==> config.mk <==
export PLATFORM = asap7
export DESIGN_NAME = dv_ctrl_responder
export DESIGN_NICKNAME = d
export VERILOG_FILES = /design/src/rtl/dv_resp_pkg.sv /design/src/rtl/dv_resp_fifo.sv /design/src/rtl/dv_ctrl_responder.sv
export SDC_FILE = /design/constraint.sdc
export NUM_CORES = 1
export LEC_CHECK = 0
export BUFFER_PORTS_ARGS = -buffer_cell BUFx3_ASAP7_75t_R
export CORE_ASPECT_RATIO = 1.5
export CORE_MARGIN = 1
export CORE_UTILIZATION = 56
export CORNER = TC
export DETAILED_ROUTE_END_ITERATION = 6
export GPL_TIMING_DRIVEN = 0
export PLACE_DENSITY_LB_ADDON = 0.2
export SYNTH_ARGS = -nofsm -noshare
export SYNTH_HDL_FRONTEND = slang
export SYNTH_HIERARCHICAL = 1
export SYNTH_MINIMUM_KEEP_SIZE = 0
export SYNTH_SLANG_ARGS = --single-unit
==> constraint.sdc <==
# times in ps, capacitances in fF
create_clock -name clk -period 330 [get_ports clk]
set_input_delay 33 -clock clk [delete_from_list [all_inputs] [get_ports clk]]
set_output_delay 33 -clock clk [all_outputs]
set_load 1 [all_outputs]
==> src/rtl/dv_resp_pkg.sv <==
// rtl/dv_resp_pkg.sv - shared types and constants for the control-stream responder
package dv_resp_pkg;

    localparam int RESP_AW = 16;
    localparam int RESP_DW = 32;

    localparam logic [RESP_DW-1:0] OOR_DATA = '1;

    localparam int REG_CTRL   = 0;
    localparam int REG_OFFSET = 1;

    typedef struct packed {
        logic [RESP_AW-1:0] addr;
        logic [RESP_DW-1:0] data;
    } resp_entry_t;

    typedef enum logic [1:0] {
        FIFO_EMPTY,
        FIFO_PARTIAL,
        FIFO_FULL
    } fifo_state_t;

endpackage

==> src/rtl/dv_resp_fifo.sv <==
// rtl/dv_resp_fifo.sv - synchronous response FIFO with occupancy-derived full/empty
module dv_resp_fifo
    import dv_resp_pkg::*;
#(
    parameter int W  = 48,
    parameter int FD = 4,
    localparam int PW = $clog2(FD)
) (
    input  logic          clk,
    input  logic          nreset,
    input  logic          push,
    input  logic [W-1:0]  wdata,
    input  logic          pop,
    output logic [W-1:0]  rdata,
    output logic          full,
    output logic          empty,
    output logic [PW:0]   count
);

    logic [W-1:0]  mem [FD];
    logic [PW-1:0] wr_ptr;
    logic [PW-1:0] rd_ptr;
    logic          do_push;
    logic          do_pop;
    fifo_state_t   state;

    always_comb begin
        state = FIFO_PARTIAL;
        if (count == '0)
            state = FIFO_EMPTY;
        else if (count == (PW+1)'(FD))
            state = FIFO_FULL;
    end

    assign full    = (state == FIFO_FULL);
    assign empty   = (state == FIFO_EMPTY);
    assign do_push = push & ~full;
    assign do_pop  = pop & ~empty;
    assign rdata   = mem[rd_ptr];

    always_ff @(posedge clk or negedge nreset) begin
        if (!nreset) begin
            wr_ptr <= '0;
            rd_ptr <= '0;
            count  <= '0;
        end else begin
            if (do_push)
                wr_ptr <= wr_ptr + PW'(1);
            if (do_pop)
                rd_ptr <= rd_ptr + PW'(1);
            case ({do_push, do_pop})
                2'b10:   count <= count + (PW+1)'(1);
                2'b01:   count <= count - (PW+1)'(1);
                default: count <= count;
            endcase
        end
    end

    // Storage needs no reset: contents are only observed while count is non-zero.
    always_ff @(posedge clk) begin
        if (do_push)
            mem[wr_ptr] <= wdata;
    end

endmodule

==> src/rtl/dv_ctrl_responder.sv <==
// rtl/dv_ctrl_responder.sv - register-bank responder for the harness control stream
module dv_ctrl_responder
    import dv_resp_pkg::*;
#(
    parameter int SW    = 16,
    parameter int AW    = 16,
    parameter int DW    = 32,
    parameter int NREGS = 8,
    parameter int FD    = 4
) (
    input  logic          clk,
    input  logic          nreset,
    input  logic          ctrl_ready,
    input  logic          ctrl_write,
    input  logic [AW-1:0] ctrl_addr,
    input  logic [DW-1:0] ctrl_data,
    input  logic [SW-1:0] sample_data,
    input  logic          trace_wait,
    output logic          dut_cwait,
    output logic          dut_cready,
    output logic [AW-1:0] dut_addr,
    output logic [DW-1:0] dut_data,
    output logic          dut_sready,
    output logic [SW-1:0] dut_sample,
    output logic          dut_active
);

    localparam int IW = $clog2(NREGS);
    localparam int CW = $clog2(FD) + 1;

    logic [DW-1:0]    regs [NREGS];
    logic [IW-1:0]    idx;
    logic             in_range;
    logic             accept;
    logic             reg_wr;
    logic             sen;
    logic             sen_next;
    logic [SW-1:0]    offset;
    logic [DW-1:0]    resp_data;
    logic [AW+DW-1:0] head;
    logic             fifo_full;
    logic             fifo_empty;
    logic [CW-1:0]    fifo_count;
    logic             pop;
    logic             nonempty_next;

    assign idx      = ctrl_addr[IW+1:2];
    assign in_range = (ctrl_addr[1:0] == 2'b00) && ((ctrl_addr >> (IW + 2)) == '0);
    // Backpressure comes only from the registered count, so no input-to-cwait path exists.
    assign accept   = ctrl_ready & ~fifo_full;
    assign reg_wr   = accept & ctrl_write & in_range;

    always_comb begin
        resp_data = {DW{1'b1}};
        if (in_range)
            resp_data = ctrl_write ? ctrl_data : regs[idx];
    end

    always_ff @(posedge clk or negedge nreset) begin
        if (!nreset) begin
            for (int i = 0; i < NREGS; i++)
                regs[i] <= '0;
        end else if (reg_wr) begin
            regs[idx] <= ctrl_data;
        end
    end

    assign sen    = regs[REG_CTRL][0];
    assign offset = regs[REG_OFFSET][SW-1:0];

    dv_resp_fifo #(
        .W  (AW + DW),
        .FD (FD)
    ) u_fifo (
        .clk    (clk),
        .nreset (nreset),
        .push   (accept),
        .wdata  ({ctrl_addr, resp_data}),
        .pop    (pop),
        .rdata  (head),
        .full   (fifo_full),
        .empty  (fifo_empty),
        .count  (fifo_count)
    );

    assign pop        = ~fifo_empty & ~trace_wait;
    assign dut_cready = pop;
    assign dut_cwait  = fifo_full;
    assign dut_addr   = fifo_empty ? '0 : head[AW+DW-1:DW];
    assign dut_data   = fifo_empty ? '0 : head[DW-1:0];

    assign nonempty_next = accept | (pop ? (fifo_count > CW'(1)) : ~fifo_empty);
    assign sen_next      = (reg_wr && idx == IW'(REG_CTRL)) ? ctrl_data[0] : sen;

    always_ff @(posedge clk or negedge nreset) begin
        if (!nreset) begin
            dut_sready <= 1'b0;
            dut_sample <= '0;
            dut_active <= 1'b0;
        end else begin
            dut_sready <= sen;
            if (sen)
                dut_sample <= sample_data + offset;
            dut_active <= nonempty_next | sen_next;
        end
    end

endmodule

==> asap7_excerpts/config.mk <==
# From asap7/config.mk (excerpt)
# A value set with ?= is a default, which the design's own settings replace.
export DONT_USE_CELLS          = *x1p*_ASAP7* *xp*_ASAP7*
export DONT_USE_CELLS          += SDF* ICG*
export IO_PLACER_H             ?= M4
export IO_PLACER_V             ?= M5
export PLACE_DENSITY ?= 0.60
export MIN_ROUTING_LAYER       ?= M2
export MIN_CLK_ROUTING_LAYER   ?= M4
export MAX_ROUTING_LAYER       ?= M7
==> asap7_excerpts/tech.lef <==
# From asap7/lef/asap7_tech_1x_201209.lef (excerpt)
LAYER M1
  TYPE ROUTING ;
  DIRECTION VERTICAL ;
  PITCH 0.036 ;
  WIDTH 0.018 ;
END M1
LAYER M2
  TYPE ROUTING ;
  DIRECTION HORIZONTAL ;
  WIDTH 0.018 ;
  PITCH 0.045 0.036 ;
END M2
LAYER M3
  TYPE ROUTING ;
  DIRECTION VERTICAL ;
  PITCH 0.036 ;
  WIDTH 0.018 ;
END M3
LAYER M4
  TYPE ROUTING ;
  DIRECTION HORIZONTAL ;
  PITCH 0.048 ;
  WIDTH 0.024 ;
END M4
LAYER M5
  TYPE ROUTING ;
  DIRECTION VERTICAL ;
  PITCH 0.048 ;
  WIDTH 0.024 ;
END M5
LAYER M6
  TYPE ROUTING ;
  DIRECTION HORIZONTAL ;
  PITCH 0.064 ;
  WIDTH 0.032 ;
END M6
LAYER M7
  TYPE ROUTING ;
  DIRECTION VERTICAL ;
  PITCH 0.064 ;
  WIDTH 0.032 ;
  TYPE ROUTING ;
  DIRECTION VERTICAL ;
END M7
# From asap7/lef/asap7sc7p5t_28_R_1x_220121a.lef (excerpt)
SITE asap7sc7p5t
  CLASS CORE ;
  SIZE 0.054 BY 0.270 ;
END asap7sc7p5t
==> asap7_excerpts/setRC.tcl <==
# From asap7/setRC.tcl (excerpt)
# Resistance in kohm and capacitance in fF, per um of wire. Final timing uses extracted values instead.
set_layer_rc -layer M2 -resistance 4.62311E-02 -capacitance 1.84542E-01
set_layer_rc -layer M3 -resistance 3.63251E-02 -capacitance 1.53955E-01
set_layer_rc -layer M4 -resistance 2.03083E-02 -capacitance 1.89434E-01
set_layer_rc -layer M5 -resistance 1.93005E-02 -capacitance 1.71593E-01
set_layer_rc -layer M6 -resistance 1.18619E-02 -capacitance 1.76146E-01
set_layer_rc -layer M7 -resistance 1.25311E-02 -capacitance 1.47030E-01
set_wire_rc -signal -resistance 3.23151E-02 -capacitance 1.73323E-01
set_wire_rc -clock -resistance 5.13971E-02 -capacitance 1.44549E-01
==> asap7_excerpts/cells.lib <==
/* Excerpt of the cell library that the flow read, with its values unchanged. It holds, for a
   selection of cell families, the type with the most total area after synthesis. Some cells of the
   worst setup path after synthesis are included. Delay tables are given for some arcs of that path,
   cut to the rows and columns near its slews and loads. Of an arc's conditions, only those that set
   its delay on the path are kept. All files have the units and conditions of the first. Everything
   else is left out. */
/* asap7/lib/NLDM/asap7sc7p5t_AO_RVT_TT_nldm_211120.lib.gz */
library (asap7sc7p5t_AO_RVT_TT_nldm_211120) {
  delay_model : table_lookup;
  capacitive_load_unit (1,ff);
  leakage_power_unit : "1pW";
  time_unit : "1ps";
  voltage_unit : "1V";
  nom_temperature : 25;
  nom_voltage : 0.7;
  operating_conditions (PVT_0P7V_25C) {
    process : 1;
    temperature : 25;
    voltage : 0.7;
  }
  cell (AO21x1_ASAP7_75t_R) {
    area : 0.08748;
    leakage_power () {
      value : 121.333;
    }
    pin (Y) {
      direction : output;
      function : "(A1 * A2) + (B)";
      max_capacitance : 46.08;
    }
    pin (A1) {
      direction : input;
      capacitance : 0.556025;
      rise_capacitance : 0.556025;
      fall_capacitance : 0.547479;
    }
    pin (A2) {
      direction : input;
      capacitance : 0.57002;
      rise_capacitance : 0.57002;
      fall_capacitance : 0.56961;
    }
    pin (B) {
      direction : input;
      capacitance : 0.570737;
      rise_capacitance : 0.56451;
      fall_capacitance : 0.570737;
    }
  }
}
/* asap7/lib/NLDM/asap7sc7p5t_INVBUF_RVT_TT_nldm_220122.lib.gz */
library (asap7sc7p5t_INVBUF_RVT_TT_nldm_211120) {
  lu_table_template (delay_template_7x7_x1) {
    variable_1 : input_net_transition;
    variable_2 : total_output_net_capacitance;
  }
  cell (BUFx3_ASAP7_75t_R) {
    area : 0.08748;
    pin (Y) {
      direction : output;
      function : "A";
      max_capacitance : 92.16;
      timing () {
        related_pin : "A";
        timing_sense : positive_unate;
        timing_type : combinational;
        cell_fall (delay_template_7x7_x1) {
          index_1 ("5, 10, 20, 40");
          index_2 ("2.88, 5.76, 11.52");
          values ( \
            "18.8667, 22.6254, 29.2754", \
            "20.5664, 24.3236, 30.9962", \
            "24.2364, 27.9728, 34.4761", \
            "30.5576, 34.4179, 41.1153" \
          );
        }
      }
    }
    pin (A) {
      direction : input;
      capacitance : 0.62959;
      rise_capacitance : 0.62959;
      fall_capacitance : 0.629566;
    }
  }
  cell (BUFx6f_ASAP7_75t_R) {
    area : 0.1458;
    pin (Y) {
      direction : output;
      function : "A";
      max_capacitance : 184.32;
      timing () {
        related_pin : "A";
        timing_sense : positive_unate;
        timing_type : combinational;
        cell_fall (delay_template_7x7_x1) {
          index_1 ("10, 20");
          index_2 ("5.76, 11.52, 23.04");
          values ( \
            "19.9362, 23.7036, 30.4251", \
            "23.4789, 27.2467, 33.9522" \
          );
        }
      }
    }
    pin (A) {
      direction : input;
      capacitance : 1.20287;
      rise_capacitance : 1.20169;
      fall_capacitance : 1.20287;
    }
  }
}
/* asap7/lib/NLDM/asap7sc7p5t_OA_RVT_TT_nldm_211120.lib.gz */
library (asap7sc7p5t_OA_RVT_TT_nldm_211120) {
  lu_table_template (delay_template_7x7_x1) {
    variable_1 : input_net_transition;
    variable_2 : total_output_net_capacitance;
  }
  cell (OA21x2_ASAP7_75t_R) {
    area : 0.10206;
    leakage_power () {
      value : 177.822;
    }
    pin (Y) {
      direction : output;
      function : "(A1 * B) + (A2 * B)";
      max_capacitance : 92.16;
      timing () {
        related_pin : "B";
        timing_sense : positive_unate;
        timing_type : combinational;
        when : "(A1 * !A2)";
        cell_rise (delay_template_7x7_x1) {
          index_1 ("20, 40");
          index_2 ("1.44, 2.88");
          values ( \
            "25.2324, 28.9025", \
            "29.2952, 33.0099" \
          );
        }
      }
    }
    pin (A1) {
      direction : input;
      capacitance : 0.554684;
      rise_capacitance : 0.547145;
      fall_capacitance : 0.554684;
    }
    pin (A2) {
      direction : input;
      capacitance : 0.584891;
      rise_capacitance : 0.583924;
      fall_capacitance : 0.584891;
    }
    pin (B) {
      direction : input;
      capacitance : 0.572654;
      rise_capacitance : 0.572654;
      fall_capacitance : 0.565111;
    }
  }
}
/* asap7/lib/NLDM/asap7sc7p5t_SEQ_RVT_TT_nldm_220123.lib */
library (asap7sc7p5t_SEQ_RVT_TT_nldm_220123) {
  cell (DFFASRHQNx1_ASAP7_75t_R) {
    area : 0.37908;
    leakage_power () {
      value : 288.555;
    }
    pin (QN) {
      direction : output;
      function : "IQN";
      max_capacitance : 46.08;
    }
    pin (CLK) {
      direction : input;
      capacitance : 0.462899;
      rise_capacitance : 0.462899;
      fall_capacitance : 0.461096;
    }
    pin (D) {
      direction : input;
      capacitance : 0.561679;
      rise_capacitance : 0.561679;
      fall_capacitance : 0.558755;
    }
    pin (RESETN) {
      direction : input;
      capacitance : 0.73979;
      rise_capacitance : 0.73979;
      fall_capacitance : 0.737324;
    }
    pin (SETN) {
      direction : input;
      capacitance : 1.07945;
      rise_capacitance : 1.07724;
      fall_capacitance : 1.07945;
    }
    ff (IQN,IQNN) {
      clear : "!SETN";
      clocked_on : "CLK";
      next_state : "!D";
      preset : "!RESETN";
    }
  }
}
/* asap7/lib/NLDM/asap7sc7p5t_SIMPLE_RVT_TT_nldm_211120.lib.gz */
library (asap7sc7p5t_SIMPLE_RVT_TT_nldm_211120) {
  lu_table_template (delay_template_7x7_x1) {
    variable_1 : input_net_transition;
    variable_2 : total_output_net_capacitance;
  }
  cell (NAND2x1_ASAP7_75t_R) {
    area : 0.08748;
    leakage_power () {
      value : 91.2355;
    }
    pin (Y) {
      direction : output;
      function : "(!A) + (!B)";
      max_capacitance : 46.08;
      timing () {
        related_pin : "B";
        timing_sense : negative_unate;
        timing_type : combinational;
        cell_rise (delay_template_7x7_x1) {
          index_1 ("10, 20");
          index_2 ("0.72, 1.44");
          values ( \
            "10.162, 13.1686", \
            "13.3084, 16.7799" \
          );
        }
      }
    }
    pin (A) {
      direction : input;
      capacitance : 0.990183;
      rise_capacitance : 0.990183;
      fall_capacitance : 0.953971;
    }
    pin (B) {
      direction : input;
      capacitance : 0.990331;
      rise_capacitance : 0.988843;
      fall_capacitance : 0.990331;
    }
  }
  cell (OR3x1_ASAP7_75t_R) {
    area : 0.08748;
    pin (Y) {
      direction : output;
      function : "(A) + (B) + (C)";
      max_capacitance : 46.08;
      timing () {
        related_pin : "C";
        timing_sense : positive_unate;
        timing_type : combinational;
        cell_fall (delay_template_7x7_x1) {
          index_1 ("5, 10, 20, 40");
          index_2 ("0.72, 1.44, 2.88, 5.76, 11.52");
          values ( \
            "27.9606, 31.5357, 37.4773, 47.77, 66.8839", \
            "29.074, 32.6708, 38.621, 48.8835, 68.0187", \
            "31.1625, 34.7543, 40.6799, 50.9759, 70.111", \
            "34.8504, 38.4776, 44.4442, 54.7112, 73.8859" \
          );
        }
      }
    }
    pin (A) {
      direction : input;
      capacitance : 0.591509;
      rise_capacitance : 0.591509;
      fall_capacitance : 0.589412;
    }
    pin (B) {
      direction : input;
      capacitance : 0.553062;
      rise_capacitance : 0.541743;
      fall_capacitance : 0.553062;
    }
    pin (C) {
      direction : input;
      capacitance : 0.553348;
      rise_capacitance : 0.540973;
      fall_capacitance : 0.553348;
    }
  }
}
=== Use of the excerpt's cells after synthesis ===
{| class="wikitable"
|+ Instances and area
! cell !! count !! area (µm²)
|-
| DFFASRHQNx1 || 281 || 106.521
|-
| NAND2x1 || 464 || 40.591
|-
| OA21x2 || 312 || 31.843
|-
| AO21x1 || 304 || 26.594
|-
| OR3x1 || 77 || 6.736
|-
| BUFx3 || 37 || 3.237
|-
| BUFx6f || 21 || 3.062
|-
| types not in the excerpt (34) || 1239 || 147.622
|-
| all cells || 2735 || 366.206
|}

=== Cell delays on the worst setup path before layout ===
No wires, ideal clock.

* Kind: input port to flip-flop
* Input arrival: 33.0 ps

{| class="wikitable"
|+ Arcs
! cell !! arc !! edge in and out !! slew at the input (ps) !! fanout !! load (fF) !! cell delay (ps)
|-
| OR4x1 || D to Y || fall to fall || 0.0 || 1 || 0.57 || 34.8
|-
| OR4x1 || D to Y || fall to fall || 12.9 || 2 || 1.01 || 39.9
|-
| OR5x1 || E to Y || fall to fall || 16.1 || 1 || 0.63 || 47.1
|-
| BUFx3 || A to Y || fall to fall || 15.5 || 8 || 4.43 || 24.6
|-
| OR3x1 || C to Y || fall to fall || 14.7 || 4 || 3.59 || 42.1
|-
| OR3x1 || C to Y || fall to fall || 30.6 || 1 || 1.20 || 35.5
|-
| BUFx6f || A to Y || fall to fall || 15.7 || 10 || 12.87 || 26.5
|-
| BUFx12f || A to Y || fall to fall || 19.3 || 10 || 9.90 || 23.1
|-
| NAND2x1 || B to Y || fall to rise || 11.3 || 1 || 0.57 || 9.9
|-
| OA21x2 || B to Y || rise to rise || 20.3 || 1 || 0.56 || 23.1
|}

* Arrival time: 339.6 ps
* Data required time: 311.2 ps
* Setup slack: -28.5 ps

==> metrics.md <==
| Metric | Value |
|---|---|
| Netlist Area Pre-Place | `roughly 370 um2` |
| Total Die Area | `762 um2` |
| Arrival time of the worst setup path | `345 ps` |
| Ant. Diodes | `0` |
| Violations in the final reports | `negative setup slack` |
| Clock root cell | `BUFx8` |
| Total number of placement rows | `115` |
| Critical path class | `register to primary output` |
| Sum of net half-perimeters after detailed placement | `6240 um` |
| R2R cell count | `12` |
| Slew at the pin closest to its max-slew limit | `231 ps` |
| Worst Clk Skew | `11.6 ps` |
| RSZ-0062 raised after global routing | `yes` |
| Number of buffers created by CTS | `25` |
| Initial standard-cell utilization of the core | `56.6%` |
| Maximum number of pins on one net before global-route repair | `slightly above 100` |
| Worst-case setup slack after placement | `-86.8 ps` |
| Crit Reg-Reg Endpoint | `regs[184]` |
| TritonCTS clock tree | `built` |
| Per-cell routed wire length | `2.60 um` |
| Worst Hold Class | `primary input to register` |
| Post-Synthesis Mean Instance Area | `0.134 um2` |
| Cell with the most instances after synthesis | `NAND2x1` |
| WP data required | `297 ps` |
| Peak VDD IR | `0.0131 V` |
| Violation count after the first detailed-routing iteration | `589` |
| Min Clock Period, post-route | `378 ps` |
| Fraction of final layout cells sized beyond drive strength 1 | `46.6%` |
| Sinks on the clock net | `473` |
| Final Hold Slack | `4.00 ps` |
| Count of nets after finishing | `~3500` |
| Source of the critical timing path | `u_fifo/rd_ptr[0]` |
| Netlist cell types | `between 40 and 50` |
| Mean number of vias per cell | `between 7 and 8` |
| Synthesis Warnings | `33` |
| Final TNS setup | `-11072 ps` |
| X dimension of the die | `22.9 um` |
| Area added between synthesis and finish | `28.1%` |
| Number of global-route vias before repair | `25100` |
| Weighted congestion reported at the end of routability-driven placement | `around 0.61` |
| Number of maximum-capacitance constraint violations | `0` |
| Antenna-violating nets left | `0` |
| Global-route wire length before repair | `13800 um` |
| H-tree levels | `1` |
| Number of cells produced by synthesis | `2735` |
| Top-Level Pins | `137` |
| Share of the clock period used by the worst path | `115%` |
| Power density of the placed cells | `between 15000 and 20000 mW/mm2` |
| Top cell types by occurrence after synthesis | `464 x NAND2x1, 312 x OA21x2, 304 x AO21x1, 281 x DFFASRHQNx1, 260 x INVx1` |
| Share of the synthesized area in the top cell type | `29.1%` |
| Achievable frequency | `2640 MHz` |
| Via Count | `27200` |
| Leak pwr | `between 400 and 500 nW` |
| Sum of overflow across all layers after global routing | `0` |
| Beginning of the worst register-to-register path | `u_fifo/count[0]` |
| Skew-Pair Late Insertion Delay | `between 90 and 100 ps` |
| Sort of element at the end of the critical path | `primary output` |
| 1st-pass router iterations | `5` |
| Worst setup slack for register-to-register paths | `-44 ps` |
| Final setup violation count | `~400` |
| Number of register bits inferred by synthesis | `473` |
| Total wire length | `9500 um` |
| Buffer depth of the longest clock path | `3` |
| Post-route cell area | `469 um2` |
| Result of the run | `finished with violations` |
| Relative slew margins | `around 28%` |
| Placed inst area | `403 um2` |
| Largest fanout on the critical path | `10` |
| Post-synthesis async set-or-reset flop share | `between 50% and 60%` |
| Main synth FF type | `DFFASRHQNx1` |
| Worst path setup slack after routing | `-48.5 ps` |
| Core outline area | `approximately 650 um2` |
| Cell type contributing the most total cell area after synthesis | `DFFASRHQNx1` |
| Main area contributors after synthesis | `DFFASRHQNx1 29%, DFFHQNx1 15%, NAND2x1 11%, OA21x2 8.7%, AO21x1 7.3%` |
| Global-route usage over all layers | `14.2%` |
| Critical hold path startpoint | `ctrl_data[23]` |
| DRC violation count after routing | `0` |
| Seq/Total Area, Yosys | `44.4%` |
| Number of failing hold endpoints at the final stage | `0` |
| Final Max Slew Viols | `0` |
| Critical path startpoint category | `register` |
| Clock transition at the register clock pins on the worst setup and hold paths after CTS | `23 ps` |
| Count of buffers from port buffering | `103` |
| Die Height | `between 30 and 40 um` |
| Endpoint of the most critical setup path | `dut_data[20]` |
-- timing repair --
item,in CTS,in global routing
setup endpoints to repair,504,491
pin swaps,36,29
gates resized for setup,451,205
setup buffers,48,28
cloned,48,23
hold endpoints to repair,474,6
hold buffers,124,3
-- placed cells by master (no fill, tap or decap), drive strengths merged, types with 53 or more instances in the layout --
| cell type | netlist | layout |
|---|---|---|
| BUF | 234 | 640 |
| NAND2 | 466 | 466 |
| AO21 | 324 | 324 |
| OA21 | 312 | 312 |
| DFFASRHQN | 281 | 281 |
| TIEHI | 2 | 281 |
| INV | 260 | 266 |
| DFFHQN | 192 | 192 |
| OA211 | 188 | 188 |
| NOR2 | 183 | 184 |
| OR3 | 77 | 77 |
| AND2 | 75 | 75 |
| AND3 | 53 | 53 |
-- area by class of cell --
type                            instances  area (um2)
Tap cell                              230        6.71
Multi-Input combinational cell       1767         187
Fill cell                            2980         178
Clock inverter                         10        2.01
Buffer                                232        33.5
Tie cell                              281        12.3
Timing Repair Buffer                  373        44.7
Clock buffer                           35        8.73
Sequential cell                       473         163
Inverter                              260        11.5
-- logic make-up after synthesis --
kind of cell    after synthesis  share of synthesized area [%]
simple gates                875                           21.0
compound gates              854                           23.7
buf+inv                     494                           9.23
flops                       473                           44.4
xor+xnor                     34                           1.49
fa+ha+maj                     3                          0.127
other cells                   2                         0.0239
-- routing by layer --
layer / vias up / global-route usage (%) / wire (um)
M6: 2 / 0 / 0
M7: - / 0 / 3
M5: 2 / 2.55 / 262
M3: 1766 / 34.4 / 5470
M1: 10000 / - / -
M2: 15200 / 29.2 / 2880
M4: 193 / 1.91 / 878
-- worst min-delay path by stage --
stage	to	slack [ps]	cells past startpoint
floorplan	dut_active	12	0
global placement	u_fifo/mem[2][40]	61	2
detailed placement	regs[251]	60	2
CTS	dut_sample[13]	0.3	5
global route	dut_sample[13]	-0.3	5
finish	regs[215]	4	4
-- worst max-delay path, stage by stage, from the launching register on --
cell and delay [ps]:
DFFASRHQNx1 61, BUFx6f 27, BUFx3 24, BUFx12f 20, NAND2x1 10, OA211x2 36, AO21x1 26, AND2x2 22
BUFx3 18
-- sequential cells by signal, summed over array words and instances (netlist names) --
register,flops
u_fifo/wr_ptr,2
u_fifo/rd_ptr,2
u_fifo/mem,192
dut_active,1
dut_sready,1
u_fifo/count,3
regs,240
offset,16
dut_sample,16
-- power by group --
part / total (mW) / switching (mW) / internal [mW]
registers: 2.59 / 0.322 / 2.27
clock network: 1.19 / 0.617 / 0.571
logic: 3.57 / 1.50 / 2.07
-- through the flow --
| stage | std cells | utilization, % | total power, mW |
|---|---|---|---|
| after CTS | 3615 | 70.2 | 7.05 |
| after global placement | 3347 | 62.1 | 5.32 |
| after floorplan | 3014 | - | 4.75 |
| final | 3661 | 72.5 | 7.35 |
| after global routing | 3661 | 72.5 | 7.53 |
| after detailed placement | 3350 | 62.3 | 5.35 |
Note: power is estimated with default switching activity, not from simulation.
